===== src/rtl/pkt_pkg.sv =====
// Packet format constants shared by the upstream byte-stream parser and the packet FIFO.
// A packet is three bytes, first byte in the most significant position.
package pkt_pkg;

    localparam int PKT_W        = 24;
    localparam int BYTE_W       = 8;
    localparam int HDR_FLAG_BIT = 3;

    // Position of the header flag within a whole packet (bit 3 of the first byte).
    localparam int PKT_HDR_BIT  = PKT_W - BYTE_W + HDR_FLAG_BIT;

endpackage : pkt_pkg


===== src/rtl/packet_fifo.sv =====
// Packet FIFO between the byte-stream parser and a ready/valid consumer.
// Drops packets on overflow with a saturating counter and flags frames whose header bit is clear.
module packet_fifo
    import pkt_pkg::*;
#(
    parameter int DEPTH = 4,
    parameter int CNT_W = 8
) (
    input  logic                     clk,
    input  logic                     reset_n,
    input  logic                     pkt_done,
    input  logic [PKT_W-1:0]         pkt_bytes,
    output logic                     out_valid,
    input  logic                     out_ready,
    output logic [PKT_W-1:0]         out_data,
    output logic [$clog2(DEPTH):0]   level,
    output logic [CNT_W-1:0]         drop_cnt,
    output logic                     frame_err
);

    localparam int AW    = $clog2(DEPTH);
    localparam int LVL_W = AW + 1;

    logic [PKT_W-1:0] mem [DEPTH];
    logic [AW-1:0]    wr_ptr;
    logic [AW-1:0]    rd_ptr;
    logic             full;
    logic             pop;
    logic             push;
    logic             drop;

    // Level is the single source of truth for full/empty, so wrapped pointers are never ambiguous.
    assign full      = (level == LVL_W'(DEPTH));
    assign out_valid = (level != '0);
    assign out_data  = mem[rd_ptr];
    assign pop       = out_valid && out_ready;
    assign push      = pkt_done && (!full || pop);
    assign drop      = pkt_done && full && !pop;

    // NOTE: the storage array has no reset; stale entries are unreachable once level is cleared.
    always_ff @(posedge clk) begin
        if (push) begin
            mem[wr_ptr] <= pkt_bytes;
        end
    end

    // NOTE: all state here uses non-blocking assignments so every update sees pre-edge values.
    always_ff @(posedge clk) begin
        if (!reset_n) begin
            wr_ptr    <= '0;
            rd_ptr    <= '0;
            level     <= '0;
            drop_cnt  <= '0;
            frame_err <= 1'b0;
        end else begin
            if (push) begin
                wr_ptr <= wr_ptr + AW'(1);
            end
            if (pop) begin
                rd_ptr <= rd_ptr + AW'(1);
            end
            level <= level + LVL_W'(push) - LVL_W'(pop);
            if (drop && (drop_cnt != '1)) begin
                drop_cnt <= drop_cnt + CNT_W'(1);
            end
            // A malformed header is flagged even if the packet itself is dropped.
            if (pkt_done && !pkt_bytes[PKT_HDR_BIT]) begin
                frame_err <= 1'b1;
            end
        end
    end

endmodule : packet_fifo


===== config.mk =====
export PLATFORM = asap7
export DESIGN_NAME = packet_fifo
export DESIGN_NICKNAME = d
export VERILOG_FILES = /design/src/rtl/pkt_pkg.sv /design/src/rtl/packet_fifo.sv
export SDC_FILE = /design/constraint.sdc
export NUM_CORES = 1
export LEC_CHECK = 0
export ABC_AREA = 1
export BUFFER_PORTS_ARGS = -buffer_cell BUFx2_ASAP7_75t_R
export CORE_MARGIN = 1.2
export CORE_UTILIZATION = 60
export CORNER = BC
export CTS_BUF_LIST = BUFx2_ASAP7_75t_R
export DETAILED_ROUTE_END_ITERATION = 12
export HOLD_SLACK_MARGIN = 15.0
export PLACE_DENSITY_LB_ADDON = 0.15
export SLEW_MARGIN = 20
export SYNTH_ARGS = -nofsm -noshare
export SYNTH_HDL_FRONTEND = slang
export SYNTH_SLANG_ARGS = --single-unit

===== constraint.sdc =====
# times in ps, capacitances in fF
create_clock -name clk -period 460 [get_ports clk]
set_clock_uncertainty 10 [all_clocks]
set_input_delay 23 -clock clk [delete_from_list [all_inputs] [get_ports clk]]
set_output_delay 23 -clock clk [all_outputs]
set_load 1 [all_outputs]

Yosys cells after proc, flatten, opt, wreduce, memory -nomap -nowiden
Memory sizes are Yosys's and may differ from the RTL's. A register that Yosys moved wholly into a read port is not among the register bits.
Index checks and enable logic that the tools add are counted.

storage, ports and cells
  bits in registers = 16
  RAM bits = 96
  input bits = 28
  output and inout port bits = 37
  logic and storage cells = 28
  memories kept = 1

cells by class
  add/sub/neg operators = 5
  equal/unequal tests = 2
  multiplexer cells = 4
  reductions and logical operators = 11

memories
  name  words  bits a word  read ports  clocked after memory_dff  write ports  RTL line           RTL
  mem   4      24           1           1                         1            packet_fifo.sv:24  logic [PKT_W-1:0] mem [DEPTH];

operators by type and width
  cell                 number
  $add 8x1->8 const B  1
  $ne 8x8->1 const B   1
  $logic_and 1x1->1    6
  $add 2x1->2 const B  2
  $mux 2               2
  $add 3x1->3          1
  $eq 3x3->1 const B   1
  $logic_not 1->1      3
  $reduce_bool 3->1    1
  $sub 3x1->3          1
  $mux 1               2
  $logic_or 1x1->1     1

Logic depth before layout (Yosys ltp)
Gate-level depths: netlist of the first run.

  depth after elaboration = 6
  depth in mapped cells = 9
  gate-level depth less buffers = 9

Least setup slack after synthesis of the first run
Ideal clock, no wire load.

  path type = flip-flop to flip-flop
  start = reg level[2]
  end = reg level[2]
  library setup time = 15.1 ps
  arrival time = 188.6 ps
  required time = 434.9 ps
  setup slack = 246.3 ps
  cell stages (with the launch flop) = 10
  buffers on the path = 0
  clock period less this slack = 213.7 ps
  cell sequence = DFFHQNx1 -> INVx4 -> AND4x2 -> NOR2x2 -> AND2x2 -> OAI21x1 -> FAx1 -> NAND2x1 -> AND2x2 -> OA21x2

on the way
  cells in the longest elaborated chain, start to end = 6
  elaborated cells between the ends (all ways) = 8
  those cells by class = add/sub: 2; eq/ne: 1; reduce/logical: 5

RTL lines
  item                                                         RTL line                              RTL
  from (decl)                                                  packet_fifo.sv:16                     output logic [$clog2(DEPTH):0] level,
  from (signal assigned)                                       packet_fifo.sv:62                     level <= level + LVL_W'(push) - LVL_W'(pop);
  $eq 3x3->1 / $reduce_bool 3->1 (equally long branches)       packet_fifo.sv:33, packet_fifo.sv:34
  $logic_not 1->1 / $logic_and 1x1->1 (equally long branches)  packet_fifo.sv:37, packet_fifo.sv:36
  $logic_or 1x1->1                                             packet_fifo.sv:37                     assign push = pkt_done && (!full || pop);
  $logic_and 1x1->1                                            packet_fifo.sv:37
  $add 3x1->3                                                  packet_fifo.sv:62
  $sub 3x1->3 *                                                packet_fifo.sv:62

Every way passes the cells marked *; elsewhere a longest branch is shown, timed or not.
A chain may end at the register's enable or synchronous reset.

==> flow_summary.toml, run 1 <==
[synthesis]
synth_warnings = 1
syn_inst = 592
synth_ff_type = "DFFHQNx1"
ys_ff_latch = 114
synthesis.area_sq_um = 78.9
avgSynthCellArea_sq_um = 0.133
syn_nets = 621
synth_seq_area_share_pct = 42.1
synth_area_leaders = "DFFHQNx1, AO21x1, OAI21x1, NAND2x1, INVx1"
ys_async_sr_fraction_pct = 0
yosysTopAreaCell = "DFFHQNx1"
synth_cell_types = 28
synth_top_area_share_pct = 42.1

[detailed_routing]
drt-m2-wl_um = 576
vias = 6047
wl_m3_um = 830
wl_per_cell_um = 1.80
firstDrtPassIters = 4
drt_wl_total_mm = 1.59
drt_iter0_markers = 103
drc = 0
postRouteAntennaNets = 0
via_per_inst = 6.86
wl_m4_um = 131

[floorplanning]
dieArea_sq_um = 192
start_util_pct = 62.6
dieHeight_um = 13.9
top_level_ports = 65
die_x_um = 13.9
rows = 41
core_area_sq_um = 126

[placed_design]
place_ws_ps = 163
place_congestion = 0.528
place.port_buffers = 64
dp_hpwl_um = 911
dp.cells = 698

[worst_setup_path]
crit_slowest_cell = "DFFHQNx1"
required_ps = 427
crit_fanout = 25
arrival_ps = 333
crit_path_start_kind = "register"
critPathMaxStageDelay_ps = 100
cp_common_cell = "AO21x1"
critPathKind = "register to output pin"
crit_buf_inv = 2
endpoint_kind = "output pin"
cp_cell_sequence = "INVx1 -> AO21x1 -> AO21x1 -> NAND2x1 -> BUFx2"
crit_family = "buffers and inverters"

[cts]
cts_inserted_buffers = 17
cts.sinks = 114
cts_root_buf = "BUFx2"
postCtsSetupBuffers = 0
cts_tree = "done"
cts.clk_slew.worst_paths_ps = 21
clk_path_buf_depth = 2
h-tree-depth = 4
insertion_delay_ps = 58

[sta]
layout_min_cycle_time_ps = 366
setup_viol = 0
fin_crit_sh_pct = 79.6
tightestPinTransition_ps = 157
max_clock_freq_mhz = 2730
hold_violations = 0
rsz0062_at_grt = "false"
fin_tns_setup_ps = 0
setup_slack_ps = 93.7
max-slew-margin-rel_pct = 51.0
holdWs_ps = 17.9
slew_violations = 0

[layout]
fin_util_pct = 75.0
drive_gt1_share_pct = 35.3
syn2layout_area_growth_pct = 19.9
diodes = 0
nets = 816
stdcell_count = 881

[status]
outcome = "completed"

[job]
drv_cap = 0

[grt]
grt-ovfl-total = 0
grt_pass1_vias = 6006
grt_pass1_wl_mm = 2.65
grt_use_total_pct = 10.4
grt_max_degree = 52

[power]
peakVddDrop_uv = 5570
intPower_mw = 1.09
power_switching_mw = 0.555
p_per_area_mw_per_mm2 = 17400
p_clk_share_pct = 12.5
p_leak_nw = 51.1
pwr-share-seq_pct = 44.9
p_sw_share_pct = 33.7
pwr-share-comb_pct = 42.5

[min_path]
hold_class = "input pin to register"
synth_stat cells (4+ instances only):
master,number
AND2x2,5
AO21x1,195
AOI21x1,5
BUFx12f,5
BUFx2,23
BUFx3,6
BUFx6f,8
DFFHQNx1,114
INVx1,42
NAND2x1,38
NAND2x2,5
NOR2x1,14
OA21x2,4
OAI21x1,100
XOR2x2,5
state kept, by name, indices dropped and copies added (netlist names), named ones only:
name       flops
frame_err      1
drop_cnt       8
mem           96
level          3
wr_ptr         2
rd_ptr         2
power groups by stage:
stage | Combinational [mW] | Clock, mW | Sequential (mW)
4_1_cts | 0.698 | 0.208 | 0.739
3_5_place_dp | 0.633 | 0 | 0.756
5_1_grt | 0.735 | 0.220 | 0.749
6_report | 0.702 | 0.207 | 0.741
2_1_floorplan | 0.553 | 0 | 0.742
3_3_place_gp | 0.625 | 0 | 0.754
logic make-up (layout without fill, tap and decap cells):
group,after synthesis,count (layout),share of synthesized area [%]
buf+inv,91,298,9.03
flops,114,114,42.1
simple gates,75,75,9.50
compound gates,305,305,37.9
xor+xnor,6,6,1.22
fa+ha+maj,1,1,0.259
worst min-delay path, delay by kind of cell:
| kind | cells | cell delay (ps) |
|---|---|---|
| buf+inv | 4 | 59 |
| simple gates | 1 | 16 |
through the flow:
stage	total power [mW]	instance area [sq um]
floorplan	1.30	78.9
global route	1.70	94.6
global placement	1.38	81.4
finish	1.65	94.6
CTS	1.65	93.8
detailed placement	1.39	81.4
layout by cell type (no fill, tap or decap):
cell / instances
OA21x2: 4
AND2x4: 2
NAND2x1: 38
AO21x1: 195
AND2x2: 5
INVx2: 9
INVx3: 2
XOR2x2: 5
NAND3x1: 3
NAND2x2: 5
BUFx2: 239
INVx4: 1
OAI21x1: 100
NOR3x1: 2
XNOR2x2: 1
DFFHQNx1: 114
AOI21x1: 5
NOR2x2: 2
OR3x2: 1
FAx1: 1
NOR2x1: 14
AND3x1: 2
BUFx3: 5
AND4x2: 1
AOI211x1: 1
INVx1: 42
cell type report:
class | instances | area [sq um]
clock buffers | 23 | 1.68
clock inverters | 8 | 0.496
fillers | 625 | 31.5
inverters | 46 | 2.10
multi-input cells | 387 | 38.5
flip-flops and latches | 114 | 33.2
well taps | 82 | 2.39
repair buffers | 221 | 16.2
path summary, 6_finish.rpt:
| kind | start | end | slack [ps] | cells past startpoint |
|---|---|---|---|---|
| max | register | out_data[7] | 94 | 5 |
| min | reset_n | wr_ptr[1]$_SDFFE_PN0P_ | 18 | 5 |
| max reg2reg | level[2]$_SDFF_PN0_ | wr_ptr[1]$_SDFFE_PN0P_ | 184 | 6 |
| min reg2reg | mem[3][17]$_DFFE_PP_ | mem[3][17]$_DFFE_PP_ | 33 | 2 |
timing repair:
action / 4_1_cts / 5_1_grt
hold buffers: 140 / 12
hold endpoints to repair: 114 / 30
gates resized for setup: 0 / 0
per-layer routing:
layer,vias up,track usage [%],part of all wire [%]
M7,-,0,0
M6,0,0,0
M5,0,3.33,3.1
M4,55,3.98,8.2
M3,333,22.7,52
M2,3260,20.8,36
M1,2399,-,-
(Power assumes the default switching activity.)
==> run 2, diff against run 1 <==
Settings changed: ABC_AREA 1 to 0.
Clock period 460 ps to 380 ps, I/O delays scaled along.
==> flow_summary.toml, run 2 <==
[synthesis]
yosysTopAreaCell = "DFFHQNx1"
syn_nets = 685
ys_async_sr_fraction_pct = 0
synth_seq_area_share_pct = 41.9
synth_top_area_share_pct = 41.9
synth_common_cells = "INVx1, DFFHQNx1, AO21x1"
avgSynthCellArea_sq_um = 0.121
synthesis.area_sq_um = 79.3
synth_area_leaders = "DFFHQNx1, AO21x1, AO21x2, INVx1, AND3x1"
yosys.cell_count.top_type = "INVx1"
synth_ff_type = "DFFHQNx1"
synth_cell_types = 28
synth_warnings = 1
ys_ff_latch = 114
syn_inst = 656

[layout]
multi_input_area_sq_um = 36.8
diodes = 0
layout_common_cells = "BUFx2, INVx1, DFFHQNx1, AO21x1, AO21x2"
syn2layout_area_growth_pct = 19.4
reg.largest.list = "mem: 96 flops, drop_cnt: 8 flops, level: 3 flops"
largest_register_ff_count = 96
fillCellCount = 672
fin_util_pct = 72.9
ff_latch_area_sq_um = 33.3
largest-register = "mem"
drive_gt1_share_pct = 43.8
final_common_cell = "BUFx2"
nets = 863

[detailed_routing]
drt_wl_total_mm = 1.56
firstDrtPassIters = 4
drt_iter0_markers = 95
drc = 0
vias = 6022
via_per_inst = 6.47
postRouteAntennaNets = 0
wl_per_cell_um = 1.68

[grt]
grt_use_total_pct = 10.1
grt_max_degree = 49
grt_pass1_wl_mm = 2.56
grt-ovfl-total = 0
grt_pass1_vias = 5777

[status]
outcome = "completed"

[power]
p_clk_share_pct = 13.6
pwr-share-seq_pct = 47.4
pwr-share-comb_pct = 38.9
intPower_mw = 1.28
peakVddDrop_uv = 6130
power_mw = 1.88
p_per_area_mw_per_mm2 = 19900
p_leak_nw = 55.6
power_switching_mw = 0.602
p_sw_share_pct = 32.0

[sta]
holdWs_ps = 20.3
slew_violations = 0
setup_slack_ps = 72.8
setup_viol = 0
fin_tns_setup_ps = 0
hold_violations = 0
rsz0062_at_grt = "false"
layout_min_cycle_time_ps = 307
tightestPinTransition_ps = 173
max_clock_freq_mhz = 3250
max-slew-margin-rel_pct = 45.9
fin_crit_sh_pct = 80.9

[floorplanning]
rows = 42
top_level_ports = 65
die_x_um = 13.9
dieArea_sq_um = 193
core_area_sq_um = 130
dieHeight_um = 13.9
start_util_pct = 61.1

[min_path]
hold_class = "input pin to register"

[cts]
cts.clk_slew.worst_paths_ps = 22
ctsHoldBuffers = 133
insertion_delay_ps = 57
cts_tree = "done"
clk_path_buf_depth = 2
cts_root_buf = "BUFx2"
cts_inserted_buffers = 17
postCtsSetupBuffers = 0
cts_resized = 0
cts.sinks = 114
h-tree-depth = 4

[job]
drv_cap = 0

[worst_setup_path]
crit_fanout = 25
critPathKind = "register to output pin"
required_ps = 351
crit_path_start_kind = "register"
endpoint_kind = "output pin"
arrival_ps = 278

[placed_design]
place_congestion = 0.515
place_ws_ps = 107
dp_hpwl_um = 925
place.port_buffers = 64
-- run 2: cell count changes in the layout (fill, tap and decap cells not counted), moves of 33 or more --
cell / change
AND3x1: +51
AO21x1: -107
OA211x2: +33
INVx1: +74
NOR2x1: +39
AO21x2: +58
OAI21x1: -96
-- run 2: cell families after synthesis --
group                    share of synthesized area [%]
AO/OA/AOI/OAI                                     23.6
AND/OR/NAND/NOR                                   21.5
buffers and inverters                             11.7
flip-flops                                        41.9
XOR/XNOR                                          1.01
adder cells (fa/ha/maj)                          0.257
-- run 2: power groups by stage --
stage	Clock, mW	Combinational [mW]	Sequential, mW
2_1_floorplan	0	0.569	0.891
5_1_grt	0.271	0.768	0.903
3_3_place_gp	0	0.640	0.912
3_5_place_dp	0	0.648	0.912
6_report	0.256	0.732	0.892
4_1_cts	0.258	0.728	0.892
-- run 2: critical path: stages (launching register included) --
cell and delay (ps):
DFFHQNx1 38, BUFx3 30, INVx1 60, OA211x2 55, AO21x1 18, BUFx2 15
-- run 2: worst paths after layout --
| check | from | to | slack (ps) | cells past startpoint |
|---|---|---|---|---|
| worst max register to register | wr_ptr[1]$_SDFFE_PN0P_ | mem[2][15]$_DFFE_PP_ | 100 | 3 |
| worst min-delay path | out_ready | register | 20 | 6 |
| worst max-delay path | register | out_data[0] | 73 | 5 |
| worst min register to register | drop_cnt[7]$_SDFFE_PN0P_ | drop_cnt[7]$_SDFFE_PN0P_ | 32 | 1 |
-- run 2: metrics by stage --
step	instance area, sq um	instances
2_1_floorplan	79.3	656
3_3_place_gp	82.7	765
3_5_place_dp	82.7	765
4_1_cts	94.6	930
5_1_grt	94.7	931
6_report	94.7	931
-- run 2: final cells by class --
type | instances | area share (%)
flip-flops and latches | 114 | 35.1
well taps | 84 | 2.59
repair buffers | 202 | 15.7
clock inverters | 13 | 0.909
inverters | 116 | 5.36
clock buffers | 19 | 1.46
multi-input cells | 383 | 38.8
-- run 2: layer usage --
| metal | GRT usage (%) | routed length [um] |
|---|---|---|
| M4 | 3.05 | 137 |
| M3 | 21.3 | 791 |
| M6 | 0 | 0 |
| M5 | 3.59 | 49 |
| M2 | 21.3 | 583 |
| M7 | 0 | 0 |
==> run 3, diff against run 2 <==
Settings changed: CORE_UTILIZATION 60 to 55.
Clock period 380 ps to 278 ps, I/O delays scaled along.
==> flow_summary.toml, run 3 (synthesis results as in run 2) <==
[sta]
fin_crit_sh_pct = 94.3
hold_violations = 0
rsz0062_at_grt = "false"
layout_min_cycle_time_ps = 262
holdWs_ps = 19.1
setup_slack_ps = 15.7
tightestPinTransition_ps = 118
fin_tns_setup_ps = 0
max-slew-margin-rel_pct = 63.1
setup_viol = 0
max_clock_freq_mhz = 3810
slew_violations = 0

[min_path]
whs_endpoint = "mem[1][2]$_DFFE_PP_"
min_path_cells = 7
hold_class = "input pin to register"
min_from = "pkt_bytes[2]"

[grt]
grt_use_total_pct = 9.43
grt_pass1_vias = 5936
grt_max_degree = 49
grt-ovfl-total = 0
grt_pass1_wl_mm = 2.59

[worst_setup_path]
crit_fanout = 24
worstReg2RegStart = "wr_ptr[1]$_SDFFE_PN0P_"
required_ps = 254
reg2regPathDepth = 6
crit_path_start_kind = "register"
crit_slowest_cell = "OA211x2"
critPathMaxStageDelay_ps = 54
r2r_end = "mem[3][0]$_DFFE_PP_"
reg2reg_slack_ps = 49
arrival_ps = 238
endpoint_kind = "output pin"
cp_cell_sequence = "INVx1 -> OA211x2 -> AO21x1 -> BUFx2"
critPathKind = "register to output pin"

[detailed_routing]
postRouteAntennaNets = 0
via_per_inst = 6.37
vias = 6062
wl_per_cell_um = 1.65
wl_m4_um = 133
drt-m2-wl_um = 612
drt_wl_total_mm = 1.57
wl_m3_um = 781
drc = 0
drt_iter0_markers = 115
firstDrtPassIters = 4

[layout]
syn2layout_area_growth_pct = 21.8
diodes = 0
fin_util_pct = 69.7
stdcell_count = 952
largest_register_ff_count = 96
layout_common_cells = "BUFx2, INVx1, DFFHQNx1, AO21x1, AO21x2"
final_common_cell = "BUFx2"
nets = 882
reg.largest.list = "mem: 96 flops, drop_cnt: 8 flops, level: 3 flops"
largest-register = "mem"
design_area_sq_um = 96.5
drive_gt1_share_pct = 45.0

[cts]
clk_path_buf_depth = 2
cts_tree = "done"
cts.clk_slew.worst_paths_ps = 25
cts_inserted_buffers = 17
cts_root_buf = "BUFx2"
insertion_delay_ps = 58
cts.sinks = 114
h-tree-depth = 4

[placed_design]
place.port_buffers = 64
dp_hpwl_um = 962
dp.cells = 772
placed_area_sq_um = 83.5
place_congestion = 0.533
place_ws_ps = 59.2

[power]
p_leak_nw = 58.1
peakVddDrop_uv = 8340
power_mw = 2.57
p_per_area_mw_per_mm2 = 26700

[floorplanning]
top_level_ports = 65
dieArea_sq_um = 208
rows = 43
die_x_um = 14.4
core_area_sq_um = 139
dieHeight_um = 14.4
start_util_pct = 57.2

[status]
outcome = "completed"

[job]
drv_cap = 0
==> run 3: cell types whose count changed in the layout (fill, tap and decap cells not counted) <==
cell	previous run	this run
BUFx2	217	225
BUFx24	0	1
DFFHQNx3	0	1
INVx3	5	2
DFFHQNx2	1	0
INVx2	7	12
BUFx3	2	10
==> run 3: worst max-delay path, delay by kind of cell (launching register included) <==
| family | cells | cell delay, ps |
|---|---|---|
| DFF | 1 | 43 |
| AOI/OAI and AO/OA | 2 | 72 |
| buffers and inverters | 2 | 62 |
==> run 3: metal layers <==
layer,GRT usage (%),part of all wire (%),vias up
M3,19.7,50,311
M6,0,0,0
M7,0,0,-
M4,3.00,8.5,55
M5,2.83,2.9,0
M1,-,-,2517
M2,20.3,39,3179
==> run 3: timing repair <==
| item | in CTS | in global routing |
|---|---|---|
| resized for setup | 0 | 1 |
| hold buffers | 138 | 6 |
| endpoints found under the hold margin | 114 | 8 |
| endpoints found under the setup margin | 0 | 16 |
| setup buffers | 0 | 4 |
==> run 3: how the worst max path moves through the flow <==
stage / start / endpoint / slack (ps) / cells past startpoint
floorplan: level[1]$_SDFF_PN0_ / level[2]$_SDFF_PN0_ / 81 / 7
global placement: wr_ptr[1]$_SDFFE_PN0P_ / mem[2][6]$_DFFE_PP_ / 62 / 3
detailed placement: wr_ptr[1]$_SDFFE_PN0P_ / mem[2][9]$_DFFE_PP_ / 59 / 3
CTS: register / out_data[9] / 8 / 5
global route: register / out_data[3] / 5 / 4
finish: register / out_data[19] / 16 / 4
==> run 3: report_power, final <==
part / switching [mW] / internal (mW)
logic: 0.416 / 0.604
clock network: 0.240 / 0.100
registers: 0.168 / 1.05
==> run 3: cell type report <==
class	instances	area (sq um)
well taps	86	2.51
flip-flops and latches	114	33.3
clock buffers	17	1.24
clock inverters	15	0.933
multi-input cells	383	36.8
fillers	747	42.0
inverters	116	5.07
repair buffers	221	16.8
